<file path="src/rtl/match_sequencer_if.sv">
// Match sequencer bus: switch and goal inputs plus the
// time, score and winner outputs toward the display path.
interface match_sequencer_if;
  logic       game_on_switch;
  logic       goal_team1;
  logic       goal_team2;
  logic       play_enable;
  logic       ball_reset;
  logic [7:0] time_left;
  logic [3:0] team1_score;
  logic [3:0] team2_score;
  logic [3:0] phase_left;
  logic       game_over;
  logic [1:0] winner;

  modport master (
    input  game_on_switch,
    input  goal_team1,
    input  goal_team2,
    output play_enable,
    output ball_reset,
    output time_left,
    output team1_score,
    output team2_score,
    output phase_left,
    output game_over,
    output winner
  );

  modport slave (
    output game_on_switch,
    output goal_team1,
    output goal_team2,
    input  play_enable,
    input  ball_reset,
    input  time_left,
    input  team1_score,
    input  team2_score,
    input  phase_left,
    input  game_over,
    input  winner
  );
endinterface

</file>
<file path="src/rtl/match_sequencer.sv">
// Quidditch match-flow controller: kickoff, play, goal pause
// and game over, owning the match clock and both scores.
module match_sequencer #(
  parameter int TICKS_PER_SEC      = 50000000,
  parameter int MATCH_SECONDS      = 180,
  parameter int KICKOFF_SECONDS    = 3,
  parameter int GOAL_PAUSE_SECONDS = 2,
  parameter int MAX_SCORE          = 9
) (
  input  logic               clk,
  input  logic               rst,
  match_sequencer_if.master  bus
);

  localparam int CW =
    (TICKS_PER_SEC > 1) ? $clog2(TICKS_PER_SEC) : 1;
  localparam logic [CW-1:0] TMAX = CW'(TICKS_PER_SEC - 1);
  localparam logic [3:0] SMAX = 4'(MAX_SCORE);

  typedef enum logic [2:0] {
    IDLE,
    KICKOFF,
    PLAY,
    GOAL_PAUSE,
    OVER
  } state_t;

  state_t        state_q, state_d;
  logic [CW-1:0] sec_q, sec_d;
  logic [7:0]    time_q, time_d;
  logic [3:0]    t1_q, t1_d;
  logic [3:0]    t2_q, t2_d;
  logic [3:0]    phase_q, phase_d;
  logic          play_en_q, play_en_d;
  logic          ball_rst_q, ball_rst_d;
  logic          over_q, over_d;
  logic [1:0]    winner_q, winner_d;

  logic sw, cnt_en, tick, g1, g2;

  always_comb begin
    state_d    = state_q;
    sec_d      = sec_q;
    time_d     = time_q;
    t1_d       = t1_q;
    t2_d       = t2_q;
    phase_d    = phase_q;
    play_en_d  = 1'b0;
    ball_rst_d = 1'b0;
    over_d     = over_q;
    winner_d   = winner_q;

    sw = bus.game_on_switch;
    cnt_en = sw && (state_q == KICKOFF
                 || state_q == PLAY
                 || state_q == GOAL_PAUSE);
    tick = cnt_en && (sec_q == TMAX);
    g1 = sw && bus.goal_team1;
    g2 = sw && bus.goal_team2;

    if (cnt_en) begin
      sec_d = tick ? '0 : sec_q + 1'b1;
    end

    unique case (state_q)
      IDLE: begin
        if (sw) begin
          state_d    = KICKOFF;
          phase_d    = 4'(KICKOFF_SECONDS);
          ball_rst_d = 1'b1;
        end
      end
      KICKOFF: begin
        if (tick) begin
          if (phase_q <= 4'd1) begin
            state_d   = PLAY;
            phase_d   = '0;
            play_en_d = 1'b1;
          end else begin
            phase_d = phase_q - 4'd1;
          end
        end
      end
      PLAY: begin
        if (tick && time_q != '0) begin
          time_d = time_q - 8'd1;
        end
        if (g1 && t1_q < SMAX) t1_d = t1_q + 4'd1;
        if (g2 && t2_q < SMAX) t2_d = t2_q + 4'd1;
        // Game end outranks the goal pause, so no ball_reset then.
        if (t1_d == SMAX || t2_d == SMAX
            || (tick && time_d == '0)) begin
          state_d = OVER;
          over_d  = 1'b1;
          unique case (1'b1)
            t1_d > t2_d: winner_d = 2'b01;
            t2_d > t1_d: winner_d = 2'b10;
            default:     winner_d = 2'b11;
          endcase
        end else if (g1 || g2) begin
          state_d    = GOAL_PAUSE;
          phase_d    = 4'(GOAL_PAUSE_SECONDS);
          ball_rst_d = 1'b1;
        end else begin
          play_en_d = sw;
        end
      end
      GOAL_PAUSE: begin
        if (tick) begin
          if (phase_q <= 4'd1) begin
            state_d   = PLAY;
            phase_d   = '0;
            play_en_d = 1'b1;
          end else begin
            phase_d = phase_q - 4'd1;
          end
        end
      end
      OVER: begin
        over_d = 1'b1;
      end
      default: begin
        state_d = IDLE;
      end
    endcase

    if (state_d != state_q) begin
      sec_d = '0;
    end
  end

  always_ff @(posedge clk) begin
    if (rst) begin
      state_q    <= IDLE;
      sec_q      <= '0;
      time_q     <= 8'(MATCH_SECONDS);
      t1_q       <= '0;
      t2_q       <= '0;
      phase_q    <= '0;
      play_en_q  <= 1'b0;
      ball_rst_q <= 1'b0;
      over_q     <= 1'b0;
      winner_q   <= 2'b00;
    end else begin
      state_q    <= state_d;
      sec_q      <= sec_d;
      time_q     <= time_d;
      t1_q       <= t1_d;
      t2_q       <= t2_d;
      phase_q    <= phase_d;
      play_en_q  <= play_en_d;
      ball_rst_q <= ball_rst_d;
      over_q     <= over_d;
      winner_q   <= winner_d;
    end
  end

  assign bus.play_enable = play_en_q;
  assign bus.ball_reset  = ball_rst_q;
  assign bus.time_left   = time_q;
  assign bus.team1_score = t1_q;
  assign bus.team2_score = t2_q;
  assign bus.phase_left  = phase_q;
  assign bus.game_over   = over_q;
  assign bus.winner      = winner_q;

endmodule

</file>
<file path="src/flat_wrapper.sv">
// flat-port wrapper written by rule: the top's interface ports become plain ports
module match_sequencer_flat 
#(
  parameter int TICKS_PER_SEC      = 50000000,
  parameter int MATCH_SECONDS      = 180,
  parameter int KICKOFF_SECONDS    = 3,
  parameter int GOAL_PAUSE_SECONDS = 2,
  parameter int MAX_SCORE          = 9
)
  (clk, rst, bus_game_on_switch, bus_goal_team1, bus_goal_team2, bus_play_enable, bus_ball_reset, bus_time_left, bus_team1_score, bus_team2_score, bus_phase_left, bus_game_over, bus_winner);
  match_sequencer_if bus_i ();
  input  logic clk;
  input  logic rst;
  input wire logic [$bits(bus_i.game_on_switch)-1:0] bus_game_on_switch;
  input wire logic [$bits(bus_i.goal_team1)-1:0] bus_goal_team1;
  input wire logic [$bits(bus_i.goal_team2)-1:0] bus_goal_team2;
  output wire logic [$bits(bus_i.play_enable)-1:0] bus_play_enable;
  output wire logic [$bits(bus_i.ball_reset)-1:0] bus_ball_reset;
  output wire logic [$bits(bus_i.time_left)-1:0] bus_time_left;
  output wire logic [$bits(bus_i.team1_score)-1:0] bus_team1_score;
  output wire logic [$bits(bus_i.team2_score)-1:0] bus_team2_score;
  output wire logic [$bits(bus_i.phase_left)-1:0] bus_phase_left;
  output wire logic [$bits(bus_i.game_over)-1:0] bus_game_over;
  output wire logic [$bits(bus_i.winner)-1:0] bus_winner;
  assign bus_i.game_on_switch = bus_game_on_switch;
  assign bus_i.goal_team1 = bus_goal_team1;
  assign bus_i.goal_team2 = bus_goal_team2;
  assign bus_play_enable = bus_i.play_enable;
  assign bus_ball_reset = bus_i.ball_reset;
  assign bus_time_left = bus_i.time_left;
  assign bus_team1_score = bus_i.team1_score;
  assign bus_team2_score = bus_i.team2_score;
  assign bus_phase_left = bus_i.phase_left;
  assign bus_game_over = bus_i.game_over;
  assign bus_winner = bus_i.winner;
  match_sequencer #(.TICKS_PER_SEC(TICKS_PER_SEC), .MATCH_SECONDS(MATCH_SECONDS), .KICKOFF_SECONDS(KICKOFF_SECONDS), .GOAL_PAUSE_SECONDS(GOAL_PAUSE_SECONDS), .MAX_SCORE(MAX_SCORE)) u_core (.clk(clk), .rst(rst), .bus(bus_i));
endmodule
</file>
<file path="config.mk">
export PLATFORM = ihp-sg13g2
export DESIGN_NAME = match_sequencer_flat
export DESIGN_NICKNAME = d
export VERILOG_FILES = /design/src/rtl/match_sequencer_if.sv /design/src/rtl/match_sequencer.sv /design/src/flat_wrapper.sv
export SDC_FILE = /design/constraint.sdc
export NUM_CORES = 1
export LEC_CHECK = 0
export ABC_AREA = 1
export BUFFER_PORTS_ARGS = -buffer_cell sg13g2_buf_4
export CELL_PAD_IN_SITES_DETAIL_PLACEMENT = 1
export CELL_PAD_IN_SITES_GLOBAL_PLACEMENT = 2
export CORE_MARGIN = 17
export CORE_UTILIZATION = 35
export DETAILED_ROUTE_END_ITERATION = 16
export GPL_ROUTABILITY_DRIVEN = 0
export PLACE_DENSITY = 0.84
export SYNTH_ARGS = -nofsm -noshare
export SYNTH_HDL_FRONTEND = slang
export SYNTH_SLANG_ARGS = --single-unit
</file>
<file path="constraint.sdc">
create_clock -name clk -period 4.2 [get_ports clk]
set_input_delay 0.63 -clock clk [delete_from_list [all_inputs] [get_ports clk]]
set_output_delay 0.63 -clock clk [all_outputs]
set_load 0.03 [all_outputs]
</file>
<file path="ihp-sg13g2_excerpts/config.mk">
# From ihp-sg13g2/config.mk (excerpt)
# The design's config.mk overrides what is set with ?=.
export DONT_USE_CELLS += \
sg13g2_lgcp_1 \
sg13g2_sighold \
sg13g2_slgcp_1 \
sg13g2_dfrbp_2
export IO_PLACER_V ?= Metal2
export IO_PLACER_H ?= Metal3
export CORE_MARGIN ?= 17.5
export PLACE_DENSITY ?= 0.65
export MIN_ROUTING_LAYER    ?= Metal2
export MAX_ROUTING_LAYER    ?= Metal5
</file>
<file path="ihp-sg13g2_excerpts/tech.lef">
# From ihp-sg13g2/lef/sg13g2_tech.lef (excerpt)
LAYER Metal1
  TYPE ROUTING ;
  DIRECTION HORIZONTAL ;
  PITCH 0.42 ;
  WIDTH 0.16 ;
END Metal1
LAYER Metal2
  TYPE ROUTING ;
  DIRECTION VERTICAL ;
  PITCH 0.48 ;
  WIDTH 0.20 ;
END Metal2
LAYER Metal3
  TYPE ROUTING ;
  DIRECTION HORIZONTAL ;
  PITCH 0.42 ;
  WIDTH 0.20 ;
END Metal3
LAYER Metal4
  TYPE ROUTING ;
  DIRECTION VERTICAL ;
  PITCH 0.48 ;
  WIDTH 0.20 ;
END Metal4
LAYER Metal5
  TYPE ROUTING ;
  DIRECTION HORIZONTAL ;
  PITCH 0.42 ;
  WIDTH 0.20 ;
END Metal5
# From ihp-sg13g2/lef/sg13g2_stdcell.lef (excerpt)
SITE CoreSite
  CLASS CORE ;
  SIZE 0.48 BY 3.78 ;
END CoreSite
</file>
<file path="ihp-sg13g2_excerpts/setRC.tcl">
# From ihp-sg13g2/setRC.tcl (excerpt)
# Resistance in kohm and capacitance in pF, per um of wire. Final timing uses extracted values instead.
set_layer_rc -layer Metal2 -resistance 2.53519E-03 -capacitance 1.69121E-04
set_layer_rc -layer Metal3 -resistance 1.54329E-03 -capacitance 1.82832E-04
set_layer_rc -layer Metal4 -resistance 6.31424E-04 -capacitance 1.66454E-04
set_layer_rc -layer Metal5 -resistance 6.84051E-04 -capacitance 8.57431E-05
set_wire_rc -signal -resistance 2.07259E-03 -capacitance 1.73072E-04
set_wire_rc -clock -resistance 2.48603E-03 -capacitance 1.44812E-04
</file>
<file path="ihp-sg13g2_excerpts/cells.lib">
/* Parts of the Liberty data used for synthesis and timing (excerpt, values as in the source). It
   holds, for a selection of cell families, the type with the most instances after synthesis (run
   1). Some cells of the worst setup path after layout (run 1) are included. Delay tables are given
   for some arcs of that path. Other cells, attributes and tables are omitted. */
/* ihp-sg13g2/lib/sg13g2_stdcell_typ_1p20V_25C.lib */
library (sg13g2_stdcell_typ_1p20V_25C) {
  delay_model : table_lookup;
  capacitive_load_unit (1,pf);
  leakage_power_unit : "1pW";
  time_unit : "1ns";
  voltage_unit : "1V";
  nom_temperature : 25;
  nom_voltage : 1.2;
  operating_conditions (sg13g2_stdcell_typ_1p20V_25C) {
    process : 1;
    temperature : 25;
    voltage : 1.2;
  }
  lu_table_template (TIMING_DELAY_7x7ds1) {
    variable_1 : input_net_transition;
    variable_2 : total_output_net_capacitance;
  }
  cell (sg13g2_buf_1) {
    area : 7.2576;
    pin (X) {
      direction : "output";
      function : "A";
      timing () {
        related_pin : "A";
        timing_sense : positive_unate;
        timing_type : combinational;
        cell_fall (TIMING_DELAY_7x7ds1) {
          index_1 ("0.0186, 0.0966, 0.174, 0.3294, 0.6408, 1.263, 2.5074");
          index_2 ("0.001, 0.0234, 0.039, 0.0648, 0.108, 0.18, 0.3");
          values ( \
            "0.0526983, 0.107891, 0.142774, 0.200168, 0.296146, 0.455843, 0.722237", \
            "0.0854813, 0.142136, 0.177085, 0.234525, 0.330515, 0.491617, 0.756459", \
            "0.105421, 0.163464, 0.198522, 0.256115, 0.352066, 0.511884, 0.778005", \
            "0.132725, 0.194589, 0.229552, 0.287209, 0.383192, 0.54323, 0.809102", \
            "0.16867, 0.237272, 0.27227, 0.32979, 0.425438, 0.585066, 0.851331", \
            "0.212305, 0.292907, 0.329177, 0.387075, 0.482603, 0.641712, 0.908017", \
            "0.262584, 0.362418, 0.402889, 0.463657, 0.559591, 0.719389, 0.985341" \
          );
        }
      }
    }
    pin (A) {
      direction : "input";
      capacitance : 0.00226339;
      rise_capacitance : 0.00229273;
      fall_capacitance : 0.00223405;
    }
  }
  cell (sg13g2_dfrbpq_1) {
    area : 48.9888;
    cell_leakage_power : 510.516;
    pin (Q) {
      direction : "output";
      function : "IQ";
    }
    pin (CLK) {
      direction : "input";
      capacitance : 0.00276968;
      rise_capacitance : 0.00296935;
      fall_capacitance : 0.00253673;
    }
    pin (D) {
      direction : "input";
      capacitance : 0.00141962;
      rise_capacitance : 0.00140953;
      fall_capacitance : 0.00142972;
    }
    pin (RESET_B) {
      direction : "input";
      capacitance : 0.00508666;
      rise_capacitance : 0.00509659;
      fall_capacitance : 0.00507838;
    }
    ff (IQ,IQN) {
      clear : "RESET_B'";
      clocked_on : "CLK";
      next_state : "D";
    }
  }
  cell (sg13g2_inv_1) {
    area : 5.4432;
    cell_leakage_power : 63.0032;
    pin (Y) {
      direction : "output";
      function : "!(A)";
    }
    pin (A) {
      direction : "input";
      capacitance : 0.00286745;
      rise_capacitance : 0.0029192;
      fall_capacitance : 0.00281571;
    }
  }
  cell (sg13g2_inv_2) {
    area : 7.2576;
    pin (Y) {
      direction : "output";
      function : "!(A)";
      timing () {
        related_pin : "A";
        timing_sense : negative_unate;
        timing_type : combinational;
        cell_fall (TIMING_DELAY_7x7ds1) {
          index_1 ("0.0186, 0.0966, 0.174, 0.3294, 0.6408, 1.263, 2.5074");
          index_2 ("0.001, 0.0468, 0.078, 0.1296, 0.216, 0.36, 0.6");
          values ( \
            "0.0173028, 0.0716669, 0.106156, 0.163123, 0.258475, 0.417396, 0.68226", \
            "0.0342181, 0.117249, 0.15504, 0.213225, 0.308645, 0.46743, 0.732307", \
            "0.0429622, 0.15119, 0.195612, 0.259395, 0.357625, 0.516723, 0.781222", \
            "0.0539328, 0.201876, 0.259013, 0.336465, 0.4471, 0.613105, 0.878538", \
            "0.0687964, 0.27678, 0.354385, 0.456963, 0.594909, 0.787725, 1.07158", \
            "0.0883517, 0.380479, 0.491683, 0.632519, 0.819937, 1.06572, 1.40555", \
            "0.113438, 0.515765, 0.676644, 0.88139, 1.14059, 1.48104, 1.92428" \
          );
        }
      }
    }
    pin (A) {
      direction : "input";
      capacitance : 0.00567488;
      rise_capacitance : 0.0057764;
      fall_capacitance : 0.00557335;
    }
  }
  cell (sg13g2_nand2_1) {
    area : 7.2576;
    cell_leakage_power : 81.2456;
    pin (Y) {
      direction : "output";
      function : "!(A*B)";
    }
    pin (A) {
      direction : "input";
      capacitance : 0.00288593;
      rise_capacitance : 0.00292764;
      fall_capacitance : 0.00284422;
    }
    pin (B) {
      direction : "input";
      capacitance : 0.00297812;
      rise_capacitance : 0.00309603;
      fall_capacitance : 0.0028602;
    }
  }
  cell (sg13g2_nand4_1) {
    area : 10.8864;
    pin (Y) {
      direction : "output";
      function : "!(A*B*C*D)";
      timing () {
        related_pin : "A";
        timing_sense : negative_unate;
        timing_type : combinational;
        cell_fall (TIMING_DELAY_7x7ds1) {
          index_1 ("0.0186, 0.0966, 0.174, 0.3294, 0.6408, 1.263, 2.5074");
          index_2 ("0.001, 0.0234, 0.039, 0.0648, 0.108, 0.18, 0.3");
          values ( \
            "0.0571422, 0.23621, 0.358715, 0.560983, 0.899797, 1.46363, 2.40448", \
            "0.0832838, 0.269501, 0.392465, 0.595222, 0.934148, 1.49842, 2.43911", \
            "0.101703, 0.302745, 0.426483, 0.629321, 0.968394, 1.53301, 2.47339", \
            "0.128065, 0.362824, 0.492718, 0.69756, 1.03638, 1.60097, 2.54196", \
            "0.166688, 0.458366, 0.607765, 0.829731, 1.17673, 1.74079, 2.68016", \
            "0.222943, 0.598115, 0.783269, 1.04512, 1.43144, 2.02012, 2.9652", \
            "0.306275, 0.798252, 1.03454, 1.36326, 1.83016, 2.50546, 3.51282" \
          );
        }
      }
    }
    pin (A) {
      direction : "input";
      capacitance : 0.00287103;
      rise_capacitance : 0.00290247;
      fall_capacitance : 0.00283958;
    }
    pin (B) {
      direction : "input";
      capacitance : 0.00301034;
      rise_capacitance : 0.00310698;
      fall_capacitance : 0.00291369;
    }
    pin (C) {
      direction : "input";
      capacitance : 0.00302907;
      rise_capacitance : 0.00313842;
      fall_capacitance : 0.00291972;
    }
    pin (D) {
      direction : "input";
      capacitance : 0.00299934;
      rise_capacitance : 0.00312127;
      fall_capacitance : 0.00287742;
    }
  }
  cell (sg13g2_nor2_1) {
    area : 7.2576;
    cell_leakage_power : 82.9235;
    pin (Y) {
      direction : "output";
      function : "!(A+B)";
    }
    pin (A) {
      direction : "input";
      capacitance : 0.00304068;
      rise_capacitance : 0.00301218;
      fall_capacitance : 0.00306918;
    }
    pin (B) {
      direction : "input";
      capacitance : 0.00291906;
      rise_capacitance : 0.00299277;
      fall_capacitance : 0.00284534;
    }
  }
}
</file>
# [The excerpt's cells in the synthesized netlist (run 1)]
[synth_cells_by_type] lib_cell="nand2_1" count=68 total_area_um2=493.5
[synth_cells_by_type] lib_cell="dfrbpq_1" count=54 total_area_um2=2645.4
[synth_cells_by_type] lib_cell="inv_1" count=46 total_area_um2=250.4
[synth_cells_by_type] lib_cell="nor2_1" count=38 total_area_um2=275.8
[synth_cells_by_type] lib_cell="buf_1" count=8 total_area_um2=58.1
[synth_cells_by_type] lib_cell="nand4_1" count=7 total_area_um2=76.2
[synth_cells_by_type] lib_cell="inv_2" count=1 total_area_um2=7.3
[synth_cells_by_type] lib_cell="other types (21)" count=181 total_area_um2=1819.8
[synth_cells_by_type] lib_cell="total" count=403 total_area_um2=5626.4

# [Worst setup path after layout (run 1), arc by arc]
# Extracted parasitics: loads include the wires, and delays are computed at the effective capacitance, not at the whole load.
[layout_launch] path_kind="input to register" input_arrival_ns=0.6300
[layout_arcs] lib_cell="buf_4" pins="A to X" edge_in_out="rise to rise" wire_delay_in_ns=0.0000 input_slew_ns=0.0001 fanout=7 output_load_pF=0.0470 arc_delay_ns=0.0978 out_arrival_ns=0.7278
[layout_arcs] lib_cell="inv_2" pins="A to Y" edge_in_out="rise to fall" wire_delay_in_ns=0.0011 input_slew_ns=0.0608 fanout=3 output_load_pF=0.0146 arc_delay_ns=0.0472 out_arrival_ns=0.7760
[layout_arcs] lib_cell="nor3_2" pins="A to Y" edge_in_out="fall to rise" wire_delay_in_ns=0.0001 input_slew_ns=0.0346 fanout=7 output_load_pF=0.0310 arc_delay_ns=0.2091 out_arrival_ns=0.9853
[layout_arcs] lib_cell="nand4_1" pins="A to Y" edge_in_out="rise to fall" wire_delay_in_ns=0.0004 input_slew_ns=0.2235 fanout=4 output_load_pF=0.0210 arc_delay_ns=0.2986 out_arrival_ns=1.2843
[layout_arcs] lib_cell="inv_1" pins="A to Y" edge_in_out="fall to rise" wire_delay_in_ns=0.0002 input_slew_ns=0.2786 fanout=2 output_load_pF=0.0117 arc_delay_ns=0.1238 out_arrival_ns=1.4084
[layout_arcs] lib_cell="nand2b_2" pins="B to Y" edge_in_out="rise to fall" wire_delay_in_ns=0.0001 input_slew_ns=0.1018 fanout=7 output_load_pF=0.0307 arc_delay_ns=0.1293 out_arrival_ns=1.5377
[layout_arcs] lib_cell="nor3_1" pins="C to Y" edge_in_out="fall to rise" wire_delay_in_ns=0.0003 input_slew_ns=0.1127 fanout=1 output_load_pF=0.0038 arc_delay_ns=0.1091 out_arrival_ns=1.6472
[layout_arcs] lib_cell="nand3_1" pins="C to Y" edge_in_out="rise to fall" wire_delay_in_ns=0.0000 input_slew_ns=0.1004 fanout=4 output_load_pF=0.0151 arc_delay_ns=0.1729 out_arrival_ns=1.8201
[layout_arcs] lib_cell="nand4_1" pins="A to Y" edge_in_out="fall to rise" wire_delay_in_ns=0.0001 input_slew_ns=0.1466 fanout=2 output_load_pF=0.0078 arc_delay_ns=0.0896 out_arrival_ns=1.9098
[layout_arcs] lib_cell="nand3_1" pins="A to Y" edge_in_out="rise to fall" wire_delay_in_ns=0.0001 input_slew_ns=0.0687 fanout=7 output_load_pF=0.0316 arc_delay_ns=0.2530 out_arrival_ns=2.1630
[layout_arcs] lib_cell="buf_1" pins="A to X" edge_in_out="fall to fall" wire_delay_in_ns=0.0003 input_slew_ns=0.2749 fanout=8 output_load_pF=0.0363 arc_delay_ns=0.2121 out_arrival_ns=2.3754
[layout_arcs] lib_cell="nor3_1" pins="C to Y" edge_in_out="fall to rise" wire_delay_in_ns=0.0008 input_slew_ns=0.1196 fanout=1 output_load_pF=0.0050 arc_delay_ns=0.1226 out_arrival_ns=2.4988
[layout_capture] t_arrival_ns=2.4989 t_required_ns=4.2939 slack_ns=1.7950

==> results of run 1 <==
-- final timing paths --
| kind | slack, ns | to | startpoint | cells after the start |
|---|---|---|---|---|
| setup / recovery | 1.80 | u_core.sec_q[13] | bus_game_on_switch | 12 |
| setup reg to reg | 2.05 | u_core.sec_q[13] | u_core.state_q[0] | 11 |
| hold reg to reg | 0.30 | u_core.bus.phase_left[3] | u_core.bus.phase_left[3] | 2 |
| hold / removal | 0.30 | u_core.bus.phase_left[3] | u_core.bus.phase_left[3] | 2 |
-- report_power, final --
| group | internal (W) | switching (W) |
|---|---|---|
| Sequential | 0.000691 | 0.00000244 |
| Clock | 0.0000806 | 0.000109 |
| Combinational | 0.0000127 | 0.0000321 |
-- registers in the layout (all words and copies together), names as in the netlist --
register	count
u_core.state_q	3
u_core.bus.play_enable	1
u_core.bus.game_over	1
u_core.bus.ball_reset	1
u_core.sec_q	26
u_core.bus.team1_score	4
u_core.bus.team2_score	4
u_core.bus.time_left	8
u_core.bus.phase_left	4
u_core.bus.winner	2
-- metrics by stage --
step	hold slack, ns	util
3_3_place_gp	0.289	0.408
5_1_grt	0.320	0.417
4_1_cts	0.311	0.417
2_1_floorplan	0.314	-
6_report	0.305	0.417
3_5_place_dp	0.297	0.408
-- synth_stat cells (7+ instances only) --
cell       n
a21oi_1   30
buf_1      8
dfrbpq_1  54
inv_1     46
nand2_1   68
nand2b_1  14
nand3_1   30
nand4_1    7
nor2_1    38
nor3_1    32
o21ai_1   29
xnor2_1   14
-- layer usage --
layer   global-route usage  share of wire
Metal5                   0              0
Metal3              0.0913           0.42
Metal4            0.000175          0.016
Metal2               0.160           0.57
-- critical path, stage by stage --
cell and delay, ns:
buf_4 0.10, inv_2 0.05, nor3_2 0.21, nand4_1 0.30, inv_1 0.12, nand2b_2 0.13
nor3_1 0.11, nand3_1 0.17, nand4_1 0.09, nand3_1 0.25, buf_1 0.21, nor3_1 0.12
-- cells in the final DEF, fill, tap and decap left out --
| master | n |
|---|---|
| a21oi_1 | 30 |
| nand2_1 | 68 |
| nor4_1 | 6 |
| a21o_1 | 1 |
| nor2b_1 | 5 |
| nand3_1 | 30 |
| nor2_1 | 38 |
| a22oi_1 | 1 |
| xor2_1 | 2 |
| nand4_1 | 7 |
| inv_2 | 1 |
| and2_1 | 2 |
| tiehi | 54 |
| nand2b_1 | 14 |
| nor3_1 | 32 |
| nor3_2 | 3 |
| o21ai_1 | 29 |
| or2_1 | 2 |
| buf_1 | 14 |
| or4_1 | 1 |
| nand2b_2 | 1 |
| dfrbpq_1 | 54 |
| or3_1 | 1 |
| nand3b_1 | 3 |
| buf_4 | 38 |
| inv_1 | 48 |
| xnor2_1 | 14 |
-- layout make-up --
cell class	instances	area, um^2
clock buffer	9	131
clock inverter	2	10.9
timing repair buffer	43	523
tie	54	392
multi-input combinational	290	2600
fill	1166	9190
sequential	54	2650
inverter	47	258
-- cell families (layout without fill, tap and decap cells) --
| group | Yosys count | count (layout) | synth area share |
|---|---|---|---|
| XOR/XNOR | 16 | 16 | 0.0413 |
| other | 1 | 54 | 0.00129 |
| flip-flops | 54 | 54 | 0.470 |
| buffers and inverters | 58 | 101 | 0.0661 |
| AND/OR/NAND/NOR | 213 | 213 | 0.322 |
| AO/OA/AOI/OAI | 61 | 61 | 0.0993 |
==> flow_summary.json, run 1 <==
{
  "status": "complete, no violations",
  "finalClockSkew_ns": 0.0115,
  "required_ns": 4.29,
  "place_area_um2": 6420,
  "worst-path-max-fanout": 8,
  "vias": 2750,
  "hold_viol_final": 0,
  "cts_resized": 0,
  "synth.distinct_cells": 28,
  "drc": 0,
  "grt_usage": 0.0608,
  "power_leakage_nw": 551,
  "final_area_um2": 6560,
  "period_share": 0.573,
  "maxSlewViolCount": 0,
  "grt_max_degree": 9,
  "wirelength_um": 11000,
  "cts_tree": "built",
  "hp-class": "register to register",
  "metal3_length_um": 4610,
  "stdcell_count": 499,
  "drv_fanout": 0,
  "synth_area_leader_cell": "dfrbpq_1",
  "fp.dieArea_um2": 25900,
  "finalSetupViolCount": 0,
  "synth_area_leaders": "dfrbpq_1, nand2_1, nor3_1, nor2_1, a21oi_1",
  "die_height_um": 161,
  "drive_gt1_frac": 0.0862,
  "cts_htree_levels": 3,
  "finalNetCount": 504,
  "cts_sinks": 54,
  "viasPerCell": 5.51,
  "grt_pass1_vias": 3009,
  "crit_type": "primary input to register",
  "path_clk_slew_ns": 0.05,
  "syn-cell-area_um2": 5630,
  "place_hpwl_um": 8830,
  "p_total_w": 0.000929,
  "power.density_nw_per_um2": 142,
  "max_freq_mhz": 416,
  "postCtsSetupRepairBufs": 0,
  "design.portCount": 30,
  "grt-ovfl-total": 0,
  "clock_path_buffers": 2,
  "fp.dieW_um": 161,
  "clock-root-buffer": "buf_4",
  "fin_crit_ns": 2.40,
  "synth_seq_cells": 54,
  "maxSlewHeadroom": 0.889,
  "finalSetupTns_ns": 0,
  "drtPass1Iterations": 4,
  "antenna_found_initial": 0,
  "synth_area_per_cell_um2": 14.0,
  "worstMarginPinSlew_ns": 0.279,
  "routedWlPerCell_um": 22.1,
  "grt_first_pass_wirelength_um": 18400,
  "antenna_left": 0,
  "synth_top_flop_cell": "dfrbpq_1",
  "wl_metal4_um": 178,
  "ys.warnings.count": 1,
  "rows": 33,
  "critPathLaunchType": "primary input",
  "antenna_cells": 0,
  "drt-initial-drc-count": 103,
  "port-buffer-count": 29,
  "tap-cell-count": 0,
  "setup_slack_ns": 1.80,
  "start_util": 0.357,
  "coreArea_um2": 15700,
  "maxCapViolCount": 0,
  "yosysSeqAreaShare": 0.470,
  "holdBufCountCts": 0,
  "cts_made_buffers": 9,
  "area_growth_pct": 16.6,
  "place_inst": 488,
  "rsz0062_at_grt": "false",
  "drt-metal2-wl_um": 6260,
  "dpl_worst_slack_ns": 1.51,
  "clock_latency_ns": 0.24,
  "yosysTopAreaCellShare": 0.470,
  "ir_drop_mv": 1.81,
  "end_kind": "register",
  "critPathArrivalTime_ns": 2.50,
  "synth_cells": 403
}
(Power assumes the default switching activity.)
==> run 2: changes to the inputs <==
==> constraint.sdc (replaced) <==
create_clock -name clk -period 2.4 [get_ports clk]
set_input_delay 0.36 -clock clk [delete_from_list [all_inputs] [get_ports clk]]
set_output_delay 0.36 -clock clk [all_outputs]
set_load 0.03 [all_outputs]
==> run 2 against run 1 <==
Compared with the run above: sequential share of layout area is 0.52 points lower; routed wire length down 1.1%; setup slack lost 1.4 ns; critical path depth did not move; die area unchanged; clock-buffer cell count unchanged; sequential power is 74% higher.
==> flow_summary.json, run 2 (synthesized netlist as in run 1, its figures left out) <==
{
  "finalSetupTns_ns": 0,
  "drtPass1Iterations": 4,
  "vias": 2773,
  "maxSlewViolCount": 0,
  "max_freq_mhz": 505,
  "grt_usage": 0.0602,
  "coreArea_um2": 15700,
  "maxCapViolCount": 0,
  "crit_type": "register to register",
  "start_util": 0.357,
  "viasPerCell": 5.49,
  "dpl_worst_slack_ns": 0.310,
  "antenna_left": 0,
  "clock-root-buffer": "buf_4",
  "clock_path_buffers": 2,
  "final_cell_mix": "nand2_1, dfrbpq_1, tiehi",
  "status": "complete, no violations",
  "wirelength_um": 10900,
  "port-buffer-count": 29,
  "fin_crit_ns": 1.98,
  "rows": 33,
  "power.density_nw_per_um2": 246,
  "area_growth_pct": 18.1,
  "fp.dieArea_um2": 25900,
  "setup_slack_ns": 0.418,
  "drive_gt1_frac": 0.0931,
  "cts_tree": "built",
  "r2r_slack_ns": 0.42,
  "holdBufCountCts": 0,
  "regMostFlops": "u_core.sec_q",
  "tap-cell-count": 0,
  "die_height_um": 161,
  "antenna_cells": 0,
  "finalClockSkew_ns": 0.00758,
  "fp.dieW_um": 161,
  "final_common_cell": "nand2_1",
  "cts_resized": 0,
  "cts_htree_levels": 3,
  "fill_cells": 1190,
  "drt-initial-drc-count": 123,
  "antenna_found_initial": 0,
  "path_clk_slew_ns": 0.05,
  "worstMarginPinSlew_ns": 0.357,
  "hold_viol_final": 0,
  "grt_pass1_vias": 3039,
  "drv_fanout": 0,
  "grt_max_degree": 9,
  "finalNetCount": 510,
  "hp-class": "primary input to register",
  "postCtsSetupRepairBufs": 0,
  "critPathArrivalTime_ns": 2.10,
  "drc": 0,
  "grt-ovfl-total": 0,
  "maxSlewHeadroom": 0.858,
  "ir_drop_mv": 4.01,
  "clock_latency_ns": 0.24,
  "critPathLaunchType": "register",
  "cts_made_buffers": 9,
  "regArea_um2": 2650,
  "rsz0062_at_grt": "false",
  "grt_first_pass_wirelength_um": 18400,
  "design.portCount": 30,
  "end_kind": "register",
  "period_share": 0.826,
  "finalSetupViolCount": 0,
  "cts_sinks": 54,
  "place_hpwl_um": 8610,
  "power_leakage_nw": 539,
  "largest_reg_flops": 26,
  "worst-path-max-fanout": 8,
  "routedWlPerCell_um": 21.6,
  "multiInputGateArea_um2": 2600,
  "required_ns": 2.52
}
==> run 2: cell types whose count changed in the layout (fill, tap and decap cells not counted), sizes merged <==
cell,delta
buf,+6
==> run 2: metrics by stage <==
step / cells / total power [W] / cell area (um^2) / hold slack, ns / util
5_1_grt: 505 / 0.00170 / 6650 / 0.236 / 0.422
3_5_place_dp: 494 / 0.00131 / 6500 / 0.296 / 0.413
2_1_floorplan: 456 / 0.00128 / 6010 / 0.314 / -
3_3_place_gp: 494 / 0.00131 / 6500 / 0.289 / 0.413
6_report: 505 / 0.00163 / 6650 / 0.260 / 0.422
4_1_cts: 505 / 0.00165 / 6650 / 0.250 / 0.422
==> run 2: final timing paths <==
path | end | cells after the start | from
max reg2reg | u_core.sec_q[2] | 12 | u_core.sec_q[0]
max | u_core.sec_q[2] | 12 | u_core.sec_q[0]
min | u_core.bus.time_left[1] | 2 | rst
min reg2reg | u_core.bus.game_over | 2 | u_core.bus.game_over
==> run 2: per-layer routing <==
| metal | vias to the layer above | track usage | share of wire | routed length (um) |
|---|---|---|---|---|
| Metal5 | - | 0 | 0 | 0 |
| Metal4 | 0 | 0 | 0.0058 | 63 |
| Metal3 | 13 | 0.0959 | 0.45 | 4910 |
| Metal2 | 1243 | 0.151 | 0.54 | 5950 |
| Metal1 | 1517 | - | - | - |
==> run 2: critical path: stages, from the launching register on <==
cell      delay [ns]
dfrbpq_1        0.21
nand2_1         0.10
nor2_1          0.19
nand4_1         0.25
nor3_2          0.16
nand2_1         0.08
nand2_1         0.05
nand3_1         0.14
nand2_1         0.08
nor2_1          0.07
nor3_2          0.30
buf_1           0.17
nor3_1          0.06
==> run 2: cell type report <==
cell class,count,area share
clock inverters,2,0.00164
flip-flops and latches,54,0.398
tie cells,54,0.0590
multi-input cells,290,0.391
inverters,47,0.0388
repair buffers,49,0.0915
clock buffers,9,0.0197
==> run 2: report_power, final <==
| group | internal, W | total [W] | switching [W] |
|---|---|---|---|
| Combinational | 0.0000240 | 0.0000797 | 0.0000557 |
| Clock | 0.000141 | 0.000339 | 0.000197 |
| Sequential | 0.00121 | 0.00121 | 0.00000456 |
| Total | 0.00137 | 0.00163 | 0.000258 |
